==> src/rtl/i2s_adc_receiver_if.sv <==
`default_nettype none
// ============================================================================
// Module   : i2s_adc_receiver_if
// Purpose  : Bundles the codec-side I2S ADC pins and the parallel sample
//            outputs of the I2S ADC receiver.
// Signals  : AUD_BCLK     codec bit clock (asynchronous to Clk)
//            AUD_ADCLRCK  codec frame clock, 0 = left, 1 = right
//            AUD_ADCDAT   codec serial data, MSB first
//            ADCDATA      {left, right} stereo pair, left in upper half
//            sample_valid one-Clk strobe when ADCDATA updates
//            frame_err    one-Clk strobe on a short frame
//            err_count    saturating short-frame count
// Modports : slave  - the receiver (consumes pins, produces samples)
//            master - the surrounding system (drives pins, takes samples)
// Revision : 1.0 - initial release
// ============================================================================
interface i2s_adc_receiver_if #(
  parameter int SAMPLE_WIDTH = 16
);
  logic                      AUD_BCLK;
  logic                      AUD_ADCLRCK;
  logic                      AUD_ADCDAT;
  logic [2*SAMPLE_WIDTH-1:0] ADCDATA;
  logic                      sample_valid;
  logic                      frame_err;
  logic [7:0]                err_count;

  modport slave (
    input  AUD_BCLK, AUD_ADCLRCK, AUD_ADCDAT,
    output ADCDATA, sample_valid, frame_err, err_count
  );

  modport master (
    output AUD_BCLK, AUD_ADCLRCK, AUD_ADCDAT,
    input  ADCDATA, sample_valid, frame_err, err_count
  );
endinterface
`default_nettype wire

==> src/rtl/i2s_adc_receiver.sv <==
`default_nettype none
// ============================================================================
// Module   : i2s_adc_receiver
// Purpose  : Deserializes the codec I2S ADC stream (codec is clock master)
//            into coherent {left, right} sample pairs in the Clk domain,
//            with a one-cycle valid strobe. Capture is gated by Enable
//            (codec init complete).
// Ports    : Clk     system clock, at least 4x AUD_BCLK
//            Reset   synchronous, active-high
//            Enable  capture enable; low forces the FSM to IDLE
//            bus     i2s_adc_receiver_if.slave (pins in, samples out)
// Params   : SAMPLE_WIDTH bits per channel word (>= 2)
//            I2S_MODE     1 = I2S (MSB one BCLK after LRCK edge),
//                         0 = left-justified (MSB in the edge slot)
// Options  : ADC_FRAME_CHECK_EN - when defined, short frames drive
//            frame_err and a saturating err_count; otherwise both are 0.
// Revision : 1.0 - initial release
// ============================================================================
module i2s_adc_receiver #(
  parameter int SAMPLE_WIDTH = 16,
  parameter bit I2S_MODE     = 1'b1
) (
  input  wire logic          Clk,
  input  wire logic          Reset,
  input  wire logic          Enable,
  i2s_adc_receiver_if.slave  bus
);

  localparam int CW = $clog2(SAMPLE_WIDTH + 1);
  localparam logic [CW-1:0] c_full = CW'(SAMPLE_WIDTH);

  typedef enum logic [2:0] {
    IDLE  = 3'd0,
    ALIGN = 3'd1,
    DELAY = 3'd2,
    SHIFT = 3'd3,
    DONE  = 3'd4
  } state_t;

  state_t                    r_state;

  // Pin synchronizers; the third BCLK stage provides rising-edge detection.
  logic                      r_bclk_s1, r_bclk_s2, r_bclk_s3;
  logic                      r_lrck_s1, r_lrck_s2;
  logic                      r_dat_s1,  r_dat_s2;
  logic                      r_lrck_prev;   // LRCK seen at the previous BCLK rise

  logic [SAMPLE_WIDTH-1:0]   r_shift;
  logic [SAMPLE_WIDTH-1:0]   r_left_hold;
  logic [CW-1:0]             r_bit_cnt;
  logic                      r_chan;        // channel of the word being shifted
  logic                      r_left_ok;     // a complete left word awaits its right
  logic [2*SAMPLE_WIDTH-1:0] r_adcdata;
  logic                      r_valid;

  logic                      w_bclk_rise;
  logic                      w_lrck_edge;
  logic [SAMPLE_WIDTH-1:0]   w_shift_next;
  logic [CW-1:0]             w_cnt_next;
  logic                      w_word_full;
  logic                      w_start_ch;
  logic                      w_capture;
  logic                      w_word_done;
  logic                      w_short;

  always_ff @(posedge Clk) begin
    if (Reset) begin
      r_bclk_s1   <= 1'b0;
      r_bclk_s2   <= 1'b0;
      r_bclk_s3   <= 1'b0;
      r_lrck_s1   <= 1'b0;
      r_lrck_s2   <= 1'b0;
      r_dat_s1    <= 1'b0;
      r_dat_s2    <= 1'b0;
      r_lrck_prev <= 1'b0;
    end else begin
      r_bclk_s1   <= bus.AUD_BCLK;
      r_bclk_s2   <= r_bclk_s1;
      r_bclk_s3   <= r_bclk_s2;
      r_lrck_s1   <= bus.AUD_ADCLRCK;
      r_lrck_s2   <= r_lrck_s1;
      r_dat_s1    <= bus.AUD_ADCDAT;
      r_dat_s2    <= r_dat_s1;
      // LRCK history is tracked even while idle so that enabling capture
      // never manufactures a phantom frame edge.
      if (w_bclk_rise) begin
        r_lrck_prev <= r_lrck_s2;
      end
    end
  end

  assign w_bclk_rise  = r_bclk_s2 & ~r_bclk_s3;
  assign w_lrck_edge  = w_bclk_rise & (r_lrck_s2 ^ r_lrck_prev);
  assign w_shift_next = {r_shift[SAMPLE_WIDTH-2:0], r_dat_s2};
  assign w_cnt_next   = r_bit_cnt + 1'b1;
  assign w_word_full  = (w_cnt_next == c_full);

  // A channel starts on any frame edge once aligned; alignment itself only
  // happens on a left-channel start so the first pair is always L then R.
  assign w_start_ch = w_lrck_edge &
                      (((r_state == ALIGN) & ~r_lrck_s2) |
                       (r_state == DELAY) | (r_state == SHIFT) |
                       (r_state == DONE));

  // Ordinary bit capture on a rise without a frame edge.
  assign w_capture = w_bclk_rise & ~w_lrck_edge &
                     ((r_state == DELAY) | (r_state == SHIFT));

  // In I2S the LSB of a full-slot word arrives on the same rise as the next
  // LRCK edge, so that rise both completes the word and starts the next
  // channel. In left-justified mode the edge-rise bit is the new MSB.
  assign w_word_done = Enable & w_bclk_rise & (r_state == SHIFT) &
                       w_word_full & (I2S_MODE | ~w_lrck_edge);

  assign w_short = Enable & w_lrck_edge &
                   ((r_state == DELAY) |
                    ((r_state == SHIFT) & ~(I2S_MODE & w_word_full)));

  always_ff @(posedge Clk) begin
    if (Reset) begin
      r_state     <= IDLE;
      r_shift     <= '0;
      r_left_hold <= '0;
      r_bit_cnt   <= '0;
      r_chan      <= 1'b0;
      r_left_ok   <= 1'b0;
      r_adcdata   <= '0;
      r_valid     <= 1'b0;
    end else if (!Enable) begin
      // Partial words are dropped; ADCDATA keeps the last published pair.
      r_state   <= IDLE;
      r_bit_cnt <= '0;
      r_left_ok <= 1'b0;
      r_valid   <= 1'b0;
    end else begin
      r_valid <= 1'b0;

      if (r_state == IDLE) begin
        r_state <= ALIGN;
      end

      if (w_start_ch) begin
        r_chan <= r_lrck_s2;
        if (I2S_MODE) begin
          r_state   <= DELAY;
          r_bit_cnt <= '0;
        end else begin
          r_shift   <= w_shift_next;
          r_bit_cnt <= CW'(1);
          r_state   <= SHIFT;
        end
      end else if (w_capture) begin
        r_shift   <= w_shift_next;
        r_bit_cnt <= w_cnt_next;
        r_state   <= w_word_full ? DONE : SHIFT;
      end

      // A truncated word of either channel breaks the pair.
      if (w_short) begin
        r_left_ok <= 1'b0;
      end

      if (w_word_done) begin
        if (!r_chan) begin
          r_left_hold <= w_shift_next;
          r_left_ok   <= 1'b1;
        end else begin
          r_left_ok <= 1'b0;
          if (r_left_ok) begin
            r_adcdata <= {r_left_hold, w_shift_next};
            r_valid   <= 1'b1;
          end
        end
      end
    end
  end

  assign bus.ADCDATA      = r_adcdata;
  assign bus.sample_valid = r_valid;

`ifdef ADC_FRAME_CHECK_EN
  logic       r_frame_err;
  logic [7:0] r_err_count;

  always_ff @(posedge Clk) begin
    if (Reset) begin
      r_frame_err <= 1'b0;
      r_err_count <= 8'd0;
    end else begin
      r_frame_err <= w_short;
      if (w_short && (r_err_count != 8'hFF)) begin
        r_err_count <= r_err_count + 8'd1;
      end
    end
  end

  assign bus.frame_err = r_frame_err;
  assign bus.err_count = r_err_count;
`else
  assign bus.frame_err = 1'b0;
  assign bus.err_count = 8'd0;
`endif

endmodule
`default_nettype wire

==> src/flat_wrapper.sv <==
// flat-port wrapper written by rule: the top's interface ports become plain ports
module i2s_adc_receiver_flat 
#(
  parameter int SAMPLE_WIDTH = 16,
  parameter bit I2S_MODE     = 1'b1
)
  (Clk, Reset, Enable, bus_AUD_BCLK, bus_AUD_ADCLRCK, bus_AUD_ADCDAT, bus_ADCDATA, bus_sample_valid, bus_frame_err, bus_err_count);
  i2s_adc_receiver_if #(.SAMPLE_WIDTH(SAMPLE_WIDTH)) bus_i ();
  input  wire logic Clk;
  input  wire logic Reset;
  input  wire logic Enable;
  input wire logic [$bits(bus_i.AUD_BCLK)-1:0] bus_AUD_BCLK;
  input wire logic [$bits(bus_i.AUD_ADCLRCK)-1:0] bus_AUD_ADCLRCK;
  input wire logic [$bits(bus_i.AUD_ADCDAT)-1:0] bus_AUD_ADCDAT;
  output wire logic [$bits(bus_i.ADCDATA)-1:0] bus_ADCDATA;
  output wire logic [$bits(bus_i.sample_valid)-1:0] bus_sample_valid;
  output wire logic [$bits(bus_i.frame_err)-1:0] bus_frame_err;
  output wire logic [$bits(bus_i.err_count)-1:0] bus_err_count;
  assign bus_i.AUD_BCLK = bus_AUD_BCLK;
  assign bus_i.AUD_ADCLRCK = bus_AUD_ADCLRCK;
  assign bus_i.AUD_ADCDAT = bus_AUD_ADCDAT;
  assign bus_ADCDATA = bus_i.ADCDATA;
  assign bus_sample_valid = bus_i.sample_valid;
  assign bus_frame_err = bus_i.frame_err;
  assign bus_err_count = bus_i.err_count;
  i2s_adc_receiver #(.SAMPLE_WIDTH(SAMPLE_WIDTH), .I2S_MODE(I2S_MODE)) u_core (.Clk(Clk), .Reset(Reset), .Enable(Enable), .bus(bus_i));
endmodule
==> config.mk <==
export PLATFORM = asap7
export DESIGN_NAME = i2s_adc_receiver_flat
export DESIGN_NICKNAME = d
export VERILOG_FILES = /design/src/rtl/i2s_adc_receiver_if.sv /design/src/rtl/i2s_adc_receiver.sv /design/src/flat_wrapper.sv
export SDC_FILE = /design/constraint.sdc
export NUM_CORES = 1
export LEC_CHECK = 0
export BUFFER_PORTS_ARGS = -buffer_cell BUFx2_ASAP7_75t_R
export CORE_MARGIN = 1.2
export CORE_UTILIZATION = 45
export CORNER = TC
export DETAILED_ROUTE_END_ITERATION = 8
export PLACE_DENSITY = 0.66
export SKIP_CTS_REPAIR_TIMING = 1
export SLEW_MARGIN = 10
export SYNTH_ARGS = -nofsm -noshare
export SYNTH_HDL_FRONTEND = slang
export SYNTH_SLANG_ARGS = --single-unit
==> constraint.sdc <==
# times in ps, capacitances in fF
create_clock -name Clk -period 330 [get_ports Clk]
set_input_delay 66 -clock Clk [delete_from_list [all_inputs] [get_ports Clk]]
set_output_delay 66 -clock Clk [all_outputs]
set_load 5 [all_outputs]
# --- After elaboration in Yosys (flattened, before gate mapping) ---
# Cells that the tools add are included.
# Widths: inputs -> output; s select.
totals:
  reg_bits: 82
  latchBits: 0
  ramBits: 0
  rom_bits: 0
  inputBits: 6
  out_inout_bits: 42
  word_cells: 68
  mem_count: 0
classes:
  add_sub_neg: 1
  multipliers: 0
  div_mod_pow: 0
  magnitude_cmp: 0
  eq_ne: 5
  n_shift: 0
  muxes: 8
  n_bitwise: 26
  reduce_logical: 11
ops:
  columns: ["op", "n"]
  rows:
  - ["$and 1x1->1", 12]
  - ["$mux 3", 3]
  - ["$not 1->1", 8]
  - ["$eq 3x2->1 const B", 2]
  - ["$reduce_and 3->1", 2]
  - ["$add 5x1->5 const B", 1]
  - ["$eq 5x5->1 const B", 1]
  - ["$or 1x1->1", 5]
  - ["$mux 1", 4]
  - ["$reduce_and 4->1", 1]
  - ["$reduce_bool 2->1", 2]
  - ["$reduce_or 4->1", 1]
  - ["$eq 3x1->1 const B", 1]
  - ["$eq 3x3->1 const B", 1]
  - ["$logic_not 3->1", 1]
  - ["$reduce_bool 3->1", 1]
  - ["$reduce_or 3->1", 1]
  - ["$mux 2", 1]
  - ["$reduce_and 2->1", 1]
  - ["$reduce_or 2->1", 1]
  - ["$xor 1x1->1", 1]

# --- Depth between registers and ports, before layout ---
# Gate-level depths: netlist (run 1).
logic_depth:
  ltp_word: 8
  mapped_depth: 6
  ltp_nobuf: 4

# --- Least setup slack after synthesis (run 1) ---
# Ideal clock, no wire load.
synth_timing:
  path_type: "reg-to-reg"
  from: "register u_core.r_bit_cnt[0]"
  to: "register u_core.r_adcdata[0], in the netlist u_core.bus.ADCDATA[0]"
  setup_time_ps: 20.2
  t_arrival_ps: 258.6
  required_time_ps: 309.8
  path_slack_ps: 51.2
  path_stages_with_launch: 6
  path_buffers: 1
  period_less_slack_ps: 278.8
  path_cell_list: "DFFHQNx1 -> OR4x1 -> NOR3x1 -> AND4x1 -> BUFx3 -> OA211x2"
synth_via:
  elab_chain_cells: 4
synth_rtl:
  columns: ["item", "line", "text"]
  rows:
  - ["start: declaration", "i2s_adc_receiver.sv:50", "logic [CW-1:0] r_bit_cnt;"]
  - ["start signal: assignment", "i2s_adc_receiver.sv:154", "r_bit_cnt <= w_cnt_next;"]
  - ["$add 5x1->5", "i2s_adc_receiver.sv:95", "assign w_cnt_next = r_bit_cnt + 1'b1;"]
  - ["$eq 5x5->1", "i2s_adc_receiver.sv:96", "assign w_word_full = (w_cnt_next == c_full);"]
  - ["$and 1x1->1", "i2s_adc_receiver.sv:112", "assign w_word_done = Enable & w_bclk_rise & (r_state == SHIFT) &"]
  - ["$reduce_and 4->1 (no line)", null, null]
  - ["end signal: assignment", "i2s_adc_receiver.sv:170", "r_adcdata <= {r_left_hold, w_shift_next};"]
  - ["end: declaration", "i2s_adc_receiver.sv:53", "logic [2*SAMPLE_WIDTH-1:0] r_adcdata;"]
# Every way passes these cells.
# A chain may end at the register's enable or synchronous reset.

# --- Worst setup path in the final report (run 1) ---
layout_timing:
  from: "register u_core.r_state[1]"
  to: "register u_core.r_shift[9]"
layout_via:
  elab_chain_cells: 8
  elab_cells_between_ends: 13
  classes_between: "eq/ne (4); bitwise (8); reduce/logical (1)"
layout_rtl:
  columns: ["item", "line", "text"]
  rows:
  - ["start: declaration", "i2s_adc_receiver.sv:40", "state_t r_state;"]
  - ["start signal: assignment", "i2s_adc_receiver.sv:155", "r_state <= w_word_full ? DONE : SHIFT;"]
  - ["$eq 3x1->1", "i2s_adc_receiver.sv:101", "(((r_state == ALIGN) & ~r_lrck_s2) |"]
  - ["$and 1x1->1", "i2s_adc_receiver.sv:101", null]
  - ["$or 1x1->1", "i2s_adc_receiver.sv:101", null]
  - ["$or 1x1->1 (2 in series)", "i2s_adc_receiver.sv:102", "(r_state == DELAY) | (r_state == SHIFT) |"]
  - ["$and 1x1->1", "i2s_adc_receiver.sv:100", "assign w_start_ch = w_lrck_edge &"]
  - ["$not 1->1 (no line)", null, null]
  - ["$reduce_and 3->1 (no line) (*)", null, null]
  - ["end signal: assignment", "i2s_adc_receiver.sv:148", "r_shift <= w_shift_next;"]
  - ["end signal: assignment", "i2s_adc_receiver.sv:153", "r_shift <= w_shift_next;"]
  - ["end: declaration", "i2s_adc_receiver.sv:48", "logic [SAMPLE_WIDTH-1:0] r_shift;"]
# Mark *: on every way between the ends. The rest lies on a longest branch, timed or not.

==> run metrics, run 1 <==
WL M3=between 400 and 500 um; height of the chip=approximately 13 um; area of the core=~110 sq um; Net Sw Power=0.116 mW; Final setup violation count=0; peak supply drop=approximately 4.3 mV; Synth top area share=between 40% and 50%; Core Rows=39; post-route ant nets=0; via count of the first global-routing pass=about 3200; Final WS setup=between 20 and 25 ps; mean routed wirelength per cell=1.79 um; complex-gate fraction of the synthesized area=roughly 22%; sequential share of the synthesized area=45.4%; Synth Area per Inst=around 0.13 sq um; drt pass-1 iters=3; drt drc=0; Post-synth ARST share=0%; Max Cap Violations=0; DRT M2 WL=398 um; CTS tree=built; Starting Density=between 40% and 50%; maximum root-to-sink buffer count=2; diodes inserted=0; first-pass GRT wire length=approximately 1.5 mm; Via density=about 6.7; cell taking the most area after synthesis=DFFHQNx1; # fillers=just under 600; Req. time, crit path=approximately 380 ps; fraction of power consumed by sequential logic=between 50% and 60%; main combinational cell family by area after synthesis=compound AO/OA/AOI/OAI gates; dpl ws=~28 ps; fmax=between 3000 and 4000 MHz; switching part of the total=22.1%; Final Non-Filler Cells=507; min-delay worst type=in2reg; Clock transition at path regs=25 ps; mapped cell area=52.7 sq um; internal power=~0.41 mW; simple-gate share of the synthesized area=a little under a fifth; overall die width=13.2 um; clock power share=between 40% and 50%; clock latency on the worst-skew pair=approximately 64 ps; Slew Limit Fails=0; Worst Setup End Kind=flip-flop; total congestion overflow=0; worst-path maximum fanout=33; GPL Wtd Cong=between 0.5 and 0.6; Cells after Synth=approximately 400; largest net degree at the start of global routing=43; highest metal used=M5; fraction of synthesized cell area in xor and xnor cells=less than 1%; Critical Path AT=between 300 and 400 ps; startpoint class of the critical path=flip-flop; Synth Register Bits=82; H-tree depth=3; IO Pins=48; fin crit share=93.9%; Cell Pwr Density=about 9100 mW/mm^2; Yosys cell types=26; Area contributors post-synth=DFFHQNx1 (45%), OA211x2 (9.1%), AOI211x1 (8.3%), INVx1 (6.9%), OR4x1 (6.4%); RSZ-0062 raised after global routing=false; Top FF cell, synth=DFFHQNx1; Syn. warnings=1; initial detailed-routing violation count=103; CTS Buf Count=9; status=finished clean; Final HPWL DP=around 600 um; share of layout cells above drive strength 1=between 20 and 30%; CTS root buffer=BUFx4; Slew HR=about three fifths; Layout area overhead=9.69%; worst clock skew=~4.0 ps; TNS Setup=0 ps; Tot GR Track Use=6.51%; DR WL M4=between 80 and 90 um; Routed Wire Length=approximately 900 um; power share of the combinational group=approximately 3.3%; dpl cells=around 490; most frequent cells in the layout=INVx1 (83), DFFHQNx1 (82), OA211x2 (41); Worst Tran Pin Value=between 100 and 150 ps; minimum clock period=a little over 300 ps; Port Buffers=38; Sink Count=between 80 and 90; critical path class=reg2reg; adder-cell area share of the yosys netlist=0%; Leakage=approximately 53 nW; final count of hold timing violations=0; via count=3384; Final Core Density=around half; Layout Nets=around 430; die area=~170 sq um; commonest non-fill, non-tap cell in the layout=INVx1
==> synthesized netlist by cell type (2+ instances only) <==
cell type and count:
BUFx2 34, OR3x1 6, OA211x2 41, AND2x2 7
OR2x2 3, AND5x1 2, OR4x1 33, BUFx3 7
INVx1 83, NAND2x1 6, AOI21x1 2, AND4x1 24
AND3x1 12, AOI211x1 25, NOR2x1 7, AO211x2 2
OAI21x1 2, XNOR2x2 2, DFFHQNx1 82, AO21x1 12
==> state kept, by name (all words and copies together), names as in the netlist <==
register	flops
u_core.bus.ADCDATA	32
u_core.r_left_hold	16
u_core.r_shift	15
u_core.r_bit_cnt	5
u_core.r_state	3
u_core.bus.sample_valid	1
u_core.r_bclk_s1	1
u_core.r_bclk_s2	1
u_core.r_bclk_s3	1
u_core.r_chan	1
u_core.r_dat_s1	1
u_core.r_dat_s2	1
u_core.r_left_ok	1
u_core.r_lrck_prev	1
u_core.r_lrck_s1	1
u_core.r_lrck_s2	1
==> critical path: stages (launching register included) <==
cell	delay, ps
DFFHQNx1	79
INVx1	25
AND5x1	34
BUFx6f	30
NAND2x1	73
OA211x2	47
==> power by group through the flow <==
stage	combinational (mW)	sequential (mW)	clock [mW]
after detailed placement	0.0172	0.307	0
after global routing	0.0183	0.295	0.223
after CTS	0.0173	0.295	0.214
final	0.0173	0.295	0.212
after global placement	0.0171	0.307	0
after floorplan	0.0177	0.307	0
==> per-stage QoR <==
step	hold slack [ps]	total power, mW	area, sq um
2_1_floorplan	48.9	0.325	53.0
3_3_place_gp	49.2	0.325	55.8
3_5_place_dp	49.6	0.325	55.8
4_1_cts	15.9	0.526	57.8
5_1_grt	13.1	0.536	57.8
6_report	17.3	0.524	57.8
==> worst paths after layout <==
| check | from | end | slack, ps | depth (start not counted) |
|---|---|---|---|---|
| setup / recovery | u_core.r_state[1] | u_core.r_shift[9] | 20 | 5 |
| hold / removal | bus_AUD_ADCDAT | u_core.r_dat_s1 | 17 | 2 |
| setup reg to reg | u_core.r_state[1] | u_core.r_shift[9] | 20 | 5 |
| hold reg to reg | u_core.r_lrck_s1 | u_core.r_lrck_s2 | 49 | 1 |
==> layer usage <==
layer	vias up	global-route usage (%)
M7	-	0
M4	24	2.37
M3	173	11.7
M6	0	0
M1	1411	-
M5	0	2.26
M2	1776	15.7
==> logic make-up (layout without fill, tap and decap cells) <==
family	count (synthesis)	in the layout
XOR/XNOR	2	2
buffers and inverters	126	149
other	1	9
AO/OA/AOI/OAI	85	85
AND/OR/NAND/NOR	102	102
flip-flops	82	82
==> final cells by class <==
class / count / area (sq um) / area share [%]
sequential: 82 / 23.9 / 41.4
multi-input combinational: 189 / 21.6 / 37.4
timing repair buffer: 51 / 3.97 / 6.87
inverter: 83 / 3.63 / 6.28
tap: 78 / 2.27 / 3.94
clock buffer: 13 / 1.84 / 3.18
tie: 9 / 0.394 / 0.681
clock inverter: 2 / 0.175 / 0.303
Note: power is estimated with default switching activity, not from simulation.
==> run 2: changes to the inputs <==
--- a/config.mk
+++ b/config.mk
@@ -6,11 +6,13 @@
 export NUM_CORES = 1
 export LEC_CHECK = 0
 export BUFFER_PORTS_ARGS = -buffer_cell BUFx2_ASAP7_75t_R
+export CORE_ASPECT_RATIO = 1.2
 export CORE_MARGIN = 1.2
 export CORE_UTILIZATION = 45
 export CORNER = TC
 export DETAILED_ROUTE_END_ITERATION = 8
 export PLACE_DENSITY = 0.66
+export REMOVE_ABC_BUFFERS = 1
 export SKIP_CTS_REPAIR_TIMING = 1
 export SLEW_MARGIN = 10
 export SYNTH_ARGS = -nofsm -noshare
==> run 2 against run 1 <==
Clock skew down 0.19 ps. Cell area rose by 0.43%. Sequential share of layout area down 0.18 points. Combinational power is essentially flat. Largest power group unchanged.
==> run metrics, run 2 (synthesized netlist as in run 1, its figures left out) <==
highest metal used=M5; hold_sp=bus_AUD_ADCLRCK; die area=approximately 170 sq um; Final HPWL DP=around 590 um; peak supply drop=a little under 4 mV; worst-path maximum fanout=33; DR WL M4=about 54 um; H-tree depth=3; final count of hold timing violations=0; CTS root buffer=BUFx4; Final Core Density=between 50 and 60%; FF-to-FF End=u_core.bus.ADCDATA[5]; most frequent cells in the layout=INVx1 (83), DFFHQNx1 (82), OA211x2 (41); status=finished clean; post-route ant nets=0; CTS tree=built; GPL Wtd Cong=roughly 0.52; Reg2Reg Depth=5; minimum clock period=between 300 and 400 ps; commonest non-fill, non-tap cell in the layout=INVx1; DRT M2 WL=between 300 and 400 um; Layout Nets=430; Worst Setup End Kind=flip-flop; hold path endpoint=u_core.r_lrck_s1; Final Non-Filler Cells=about 510; total power=approximately 0.53 mW; Sink Count=82; CTS Buf Count=9; initial detailed-routing violation count=82; TNS Setup=0 ps; min-delay worst type=in2reg; drt drc=0; hold path cells=2; fmax=around 3300 MHz; Core Rows=43; area of the core=114 sq um; overall die width=approximately 12 um; Req. time, crit path=a little under 400 ps; mean routed wirelength per cell=approximately 1.7 um; total congestion overflow=0; maximum root-to-sink buffer count=2; share of layout cells above drive strength 1=around 28%; Critical Path AT=roughly 360 ps; WL M3=456 um; Final setup violation count=0; dpl cells=between 400 and 500; Tot GR Track Use=6.30%; r2r setup slk=around 27 ps; Starting Density=between 40% and 50%; Routed Wire Length=about 900 um; Leakage=about 53 nW; critical path class=reg2reg; Layout area overhead=10.2%; Cell Pwr Density=roughly 9100 mW/mm^2; fin crit share=between 90 and 100%; first-pass GRT wire length=~1.5 mm; Slew HR=just under 60%; largest net degree at the start of global routing=43; max reg flops=32; Port Buffers=38; via count of the first global-routing pass=3390; IO Pins=48; Max Cap Violations=0; clock latency on the worst-skew pair=between 60 and 70 ps; diodes inserted=0; via count=~3400; startpoint class of the critical path=flip-flop; Via density=6.65; Clock transition at path regs=about 24 ps; height of the chip=around 14 um; Worst Tran Pin Value=130 ps; worst reg2reg startpoint=u_core.r_bit_cnt[0]; worst clock skew=between 3 and 4 ps; RSZ-0062 raised after global routing=false; Slew Limit Fails=0; drt pass-1 iters=2
-- run 2: changes by cell type in the layout (fill, tap and decap cells not counted) --
| cell | previous run | this run |
|---|---|---|
| BUFx10 | 2 | 3 |
| INVx3 | 1 | 2 |
| BUFx2 | 39 | 38 |
| INVx5 | 1 | 0 |
| BUFx3 | 12 | 11 |
-- run 2: cell type report --
class | count | area (sq um)
fillers | 640 | 56.1
flip-flops and latches | 82 | 23.9
multi-input cells | 189 | 21.6
repair buffers | 50 | 3.88
inverters | 83 | 3.63
well taps | 86 | 2.51
clock buffers | 13 | 1.97
tie cells | 9 | 0.394
clock inverters | 2 | 0.146
-- run 2: through the flow --
step / setup slack (ps) / cell area [sq um] / hold slack, ps
after global placement: 41.2 / 55.9 / 49.1
after CTS: 30.9 / 58.0 / 17.0
final: 27.4 / 58.0 / 18.8
after detailed placement: 36.6 / 55.9 / 49.3
after floorplan: -67.5 / 49.5 / 47.7
after global routing: 18.1 / 58.0 / 15.0
-- run 2: where the power goes --
group	switching (mW)	internal [mW]	leakage (nW)
Clock	0.0984	0.119	2.86
Sequential	0.00147	0.293	18.0
Combinational	0.0127	0.00436	31.8
Total	0.113	0.417	52.6
-- run 2: routing by layer --
metal / GRT usage, % / vias to the layer above
M4: 2.23 / 35
M1: - / 1409
M3: 13.2 / 125
M7: 0 / -
M5: 1.89 / 0
M6: 0 / 0
M2: 13.2 / 1848
-- run 2: worst max-delay path: stages (launching register included) --
cell,delay (ps)
DFFHQNx1,71
OR4x1,55
OR3x1,37
BUFx3,44
OR4x1,47
OA211x2,36
-- run 2: how the worst max path moves through the flow --
stage                                    from                endpoint  slack (ps)
after floorplan             u_core.r_state[1]   u_core.bus.ADCDATA[0]         -67
after global placement    u_core.r_bit_cnt[0]  u_core.bus.ADCDATA[28]          41
after detailed placement  u_core.r_bit_cnt[0]  u_core.bus.ADCDATA[16]          37
after CTS                 u_core.r_bit_cnt[0]  u_core.bus.ADCDATA[16]          31
after global routing      u_core.r_bit_cnt[0]  u_core.bus.ADCDATA[22]          18
final                     u_core.r_bit_cnt[0]   u_core.bus.ADCDATA[5]          27
==> run 3: changes to the inputs <==
--- a/config.mk
+++ b/config.mk
@@ -6,12 +6,14 @@
 export NUM_CORES = 1
 export LEC_CHECK = 0
 export BUFFER_PORTS_ARGS = -buffer_cell BUFx2_ASAP7_75t_R
+export CELL_PAD_IN_SITES_DETAIL_PLACEMENT = 0
+export CELL_PAD_IN_SITES_GLOBAL_PLACEMENT = 1
 export CORE_ASPECT_RATIO = 1.2
 export CORE_MARGIN = 1.2
 export CORE_UTILIZATION = 45
 export CORNER = TC
 export DETAILED_ROUTE_END_ITERATION = 8
-export PLACE_DENSITY = 0.66
+export PLACE_DENSITY_LB_ADDON = 0.1
 export REMOVE_ABC_BUFFERS = 1
 export SKIP_CTS_REPAIR_TIMING = 1
 export SLEW_MARGIN = 10
==> run 3 against run 2 <==
Register-to-register slack better by 9 ps. Largest power group unchanged. Combinational power hardly changed. Highest routed layer unchanged. Largest cell class unchanged. Clock skew is 0.18 ps higher.
==> run metrics, run 3 (synthesized netlist as in run 1, its figures left out) <==
peak supply drop=around 3.5 mV; CTS tree=built; CTS root buffer=BUFx4; # fillers=approximately 620; CP top delay family=simple AND/OR/NAND/NOR gates; critical path class=reg2reg; mean routed wirelength per cell=about 1.8 um; worst setup path endpoint=u_core.bus.ADCDATA[6]; Slew HR=60.5%; Final setup violation count=0; final count of hold timing violations=0; diodes inserted=0; CTS Buf Count=9; Leakage=~52 nW; Clock transition at path regs=approximately 24 ps; FF-to-FF End=u_core.bus.ADCDATA[6]; fin crit share=88.9%; Port Buffers=38; critical path's largest stage delay=70 ps; RSZ-0062 raised after global routing=false; post-route ant nets=0; share of layout cells above drive strength 1=approximately 29%; Via density=between 6 and 7; Final HPWL DP=about 610 um; max reg flops=32; height of the chip=14.3 um; Layout area overhead=9.50%; first-pass GRT wire length=between 1.5 and 2 mm; Buf+Inv Stages, Crit Path=1; Worst Tran Pin Value=between 100 and 150 ps; Core Rows=43; Critical Path AT=roughly 350 ps; minimum clock period=~300 ps; total congestion overflow=0; Starting Density=46.2%; Reg2Reg Depth=5; status=finished clean; worst reg2reg startpoint=u_core.r_bit_cnt[0]; largest net degree at the start of global routing=between 40 and 50; worst-path maximum fanout=18; Max Cap Violations=0; Cell Pwr Density=about 8400 mW/mm^2; initial detailed-routing violation count=89; maximum root-to-sink buffer count=2; drt pass-1 iters=3; crit-path most repeated cell=OR4x1; Crit. path cell count=5; most frequent cells in the layout=INVx1 (83), DFFHQNx1 (82), OA211x2 (41), BUFx2 (41), OR4x1 (33); Worst Setup SP=u_core.r_bit_cnt[0]; CP Cell Sequence=OR4x1, OR3x1, BUFx3, OR4x1, OA211x2; via count=roughly 3500; worst clock skew=3.99 ps; r2r setup slk=roughly 37 ps; H-tree depth=3; fmax=3410 MHz; die area=approximately 170 sq um; slowest cell on the critical path=DFFHQNx1; Tot GR Track Use=just under 7%; drt drc=0; via count of the first global-routing pass=about 3400; Routed Wire Length=about 950 um; Layout Nets=around 430; IO Pins=48; TNS Setup=0 ps; Req. time, crit path=around 390 ps; overall die width=between 10 and 15 um; GPL Wtd Cong=~0.52; commonest non-fill, non-tap cell in the layout=INVx1; Hold Slack=about 18 ps; area of the core=roughly 110 sq um; min-delay worst type=in2reg; Slew Limit Fails=0; clock latency on the worst-skew pair=between 60 and 70 ps; startpoint class of the critical path=flip-flop; Sink Count=82; Worst Setup End Kind=flip-flop
[run 3: how the worst min path moves through the flow]
stage | depth (start not counted) | endpoint | startpoint
after global placement | 1 | u_core.r_dat_s2 | u_core.r_dat_s1
final | 2 | u_core.r_lrck_s1 | bus_AUD_ADCLRCK
after global routing | 2 | u_core.r_dat_s1 | bus_AUD_ADCDAT
after floorplan | 1 | u_core.r_bclk_s2 | u_core.r_bclk_s1
after CTS | 2 | u_core.r_lrck_s1 | bus_AUD_ADCLRCK
after detailed placement | 1 | u_core.r_dat_s2 | u_core.r_dat_s1
[run 3: layer usage]
layer / wire length [um] / part of all wire [%] / vias up / track usage, %
M1: - / - / 1415 / -
M2: 400 / 42 / 1904 / 15.1
M3: 456 / 48 / 119 / 13.3
M4: 62 / 6.5 / 38 / 2.23
M5: 29 / 3.1 / 0 / 2.41
M6: 0 / 0 / 0 / 0
M7: 0 / 0 / - / 0
[run 3: power breakdown]
part | switching, mW | leakage (nW) | internal [mW]
Combinational | 0.0130 | 32.2 | 0.00437
Sequential | 0.00145 | 18.0 | 0.293
Clock | 0.0969 | 1.85 | 0.0780
[run 3: worst reg2reg max path: cells and delay by family, from the launching register on]
family,cells,stage delay (ps)
AND/OR/NAND/NOR,3,146
flip-flops,1,70
AO/OA/AOI/OAI,1,36
buffers and inverters,1,35
[run 3: layout make-up]
cell class                 count  area, sq um  share of cell area (%)
multi-input combinational    189         21.6                    37.4
sequential                    82         23.9                    41.5
clock inverter                 1        0.102                   0.177
clock buffer                  14         1.46                    2.53
timing repair buffer          53         4.08                    7.08
tap                           86         2.51                    4.35
inverter                      83         3.63                    6.30
tie                            9        0.394                   0.683
[run 3: metrics by stage]
step	utilization (%)	cells	setup WS, ps	instance area (sq um)	total power [mW]
floorplan	-	363	-67.5	49.5	0.318
global placement	49.2	502	47.3	56.1	0.325
detailed placement	49.2	502	42.2	56.1	0.325
CTS	50.5	517	36.3	57.7	0.489
global route	50.5	517	25.3	57.7	0.499
finish	50.5	517	36.6	57.7	0.487
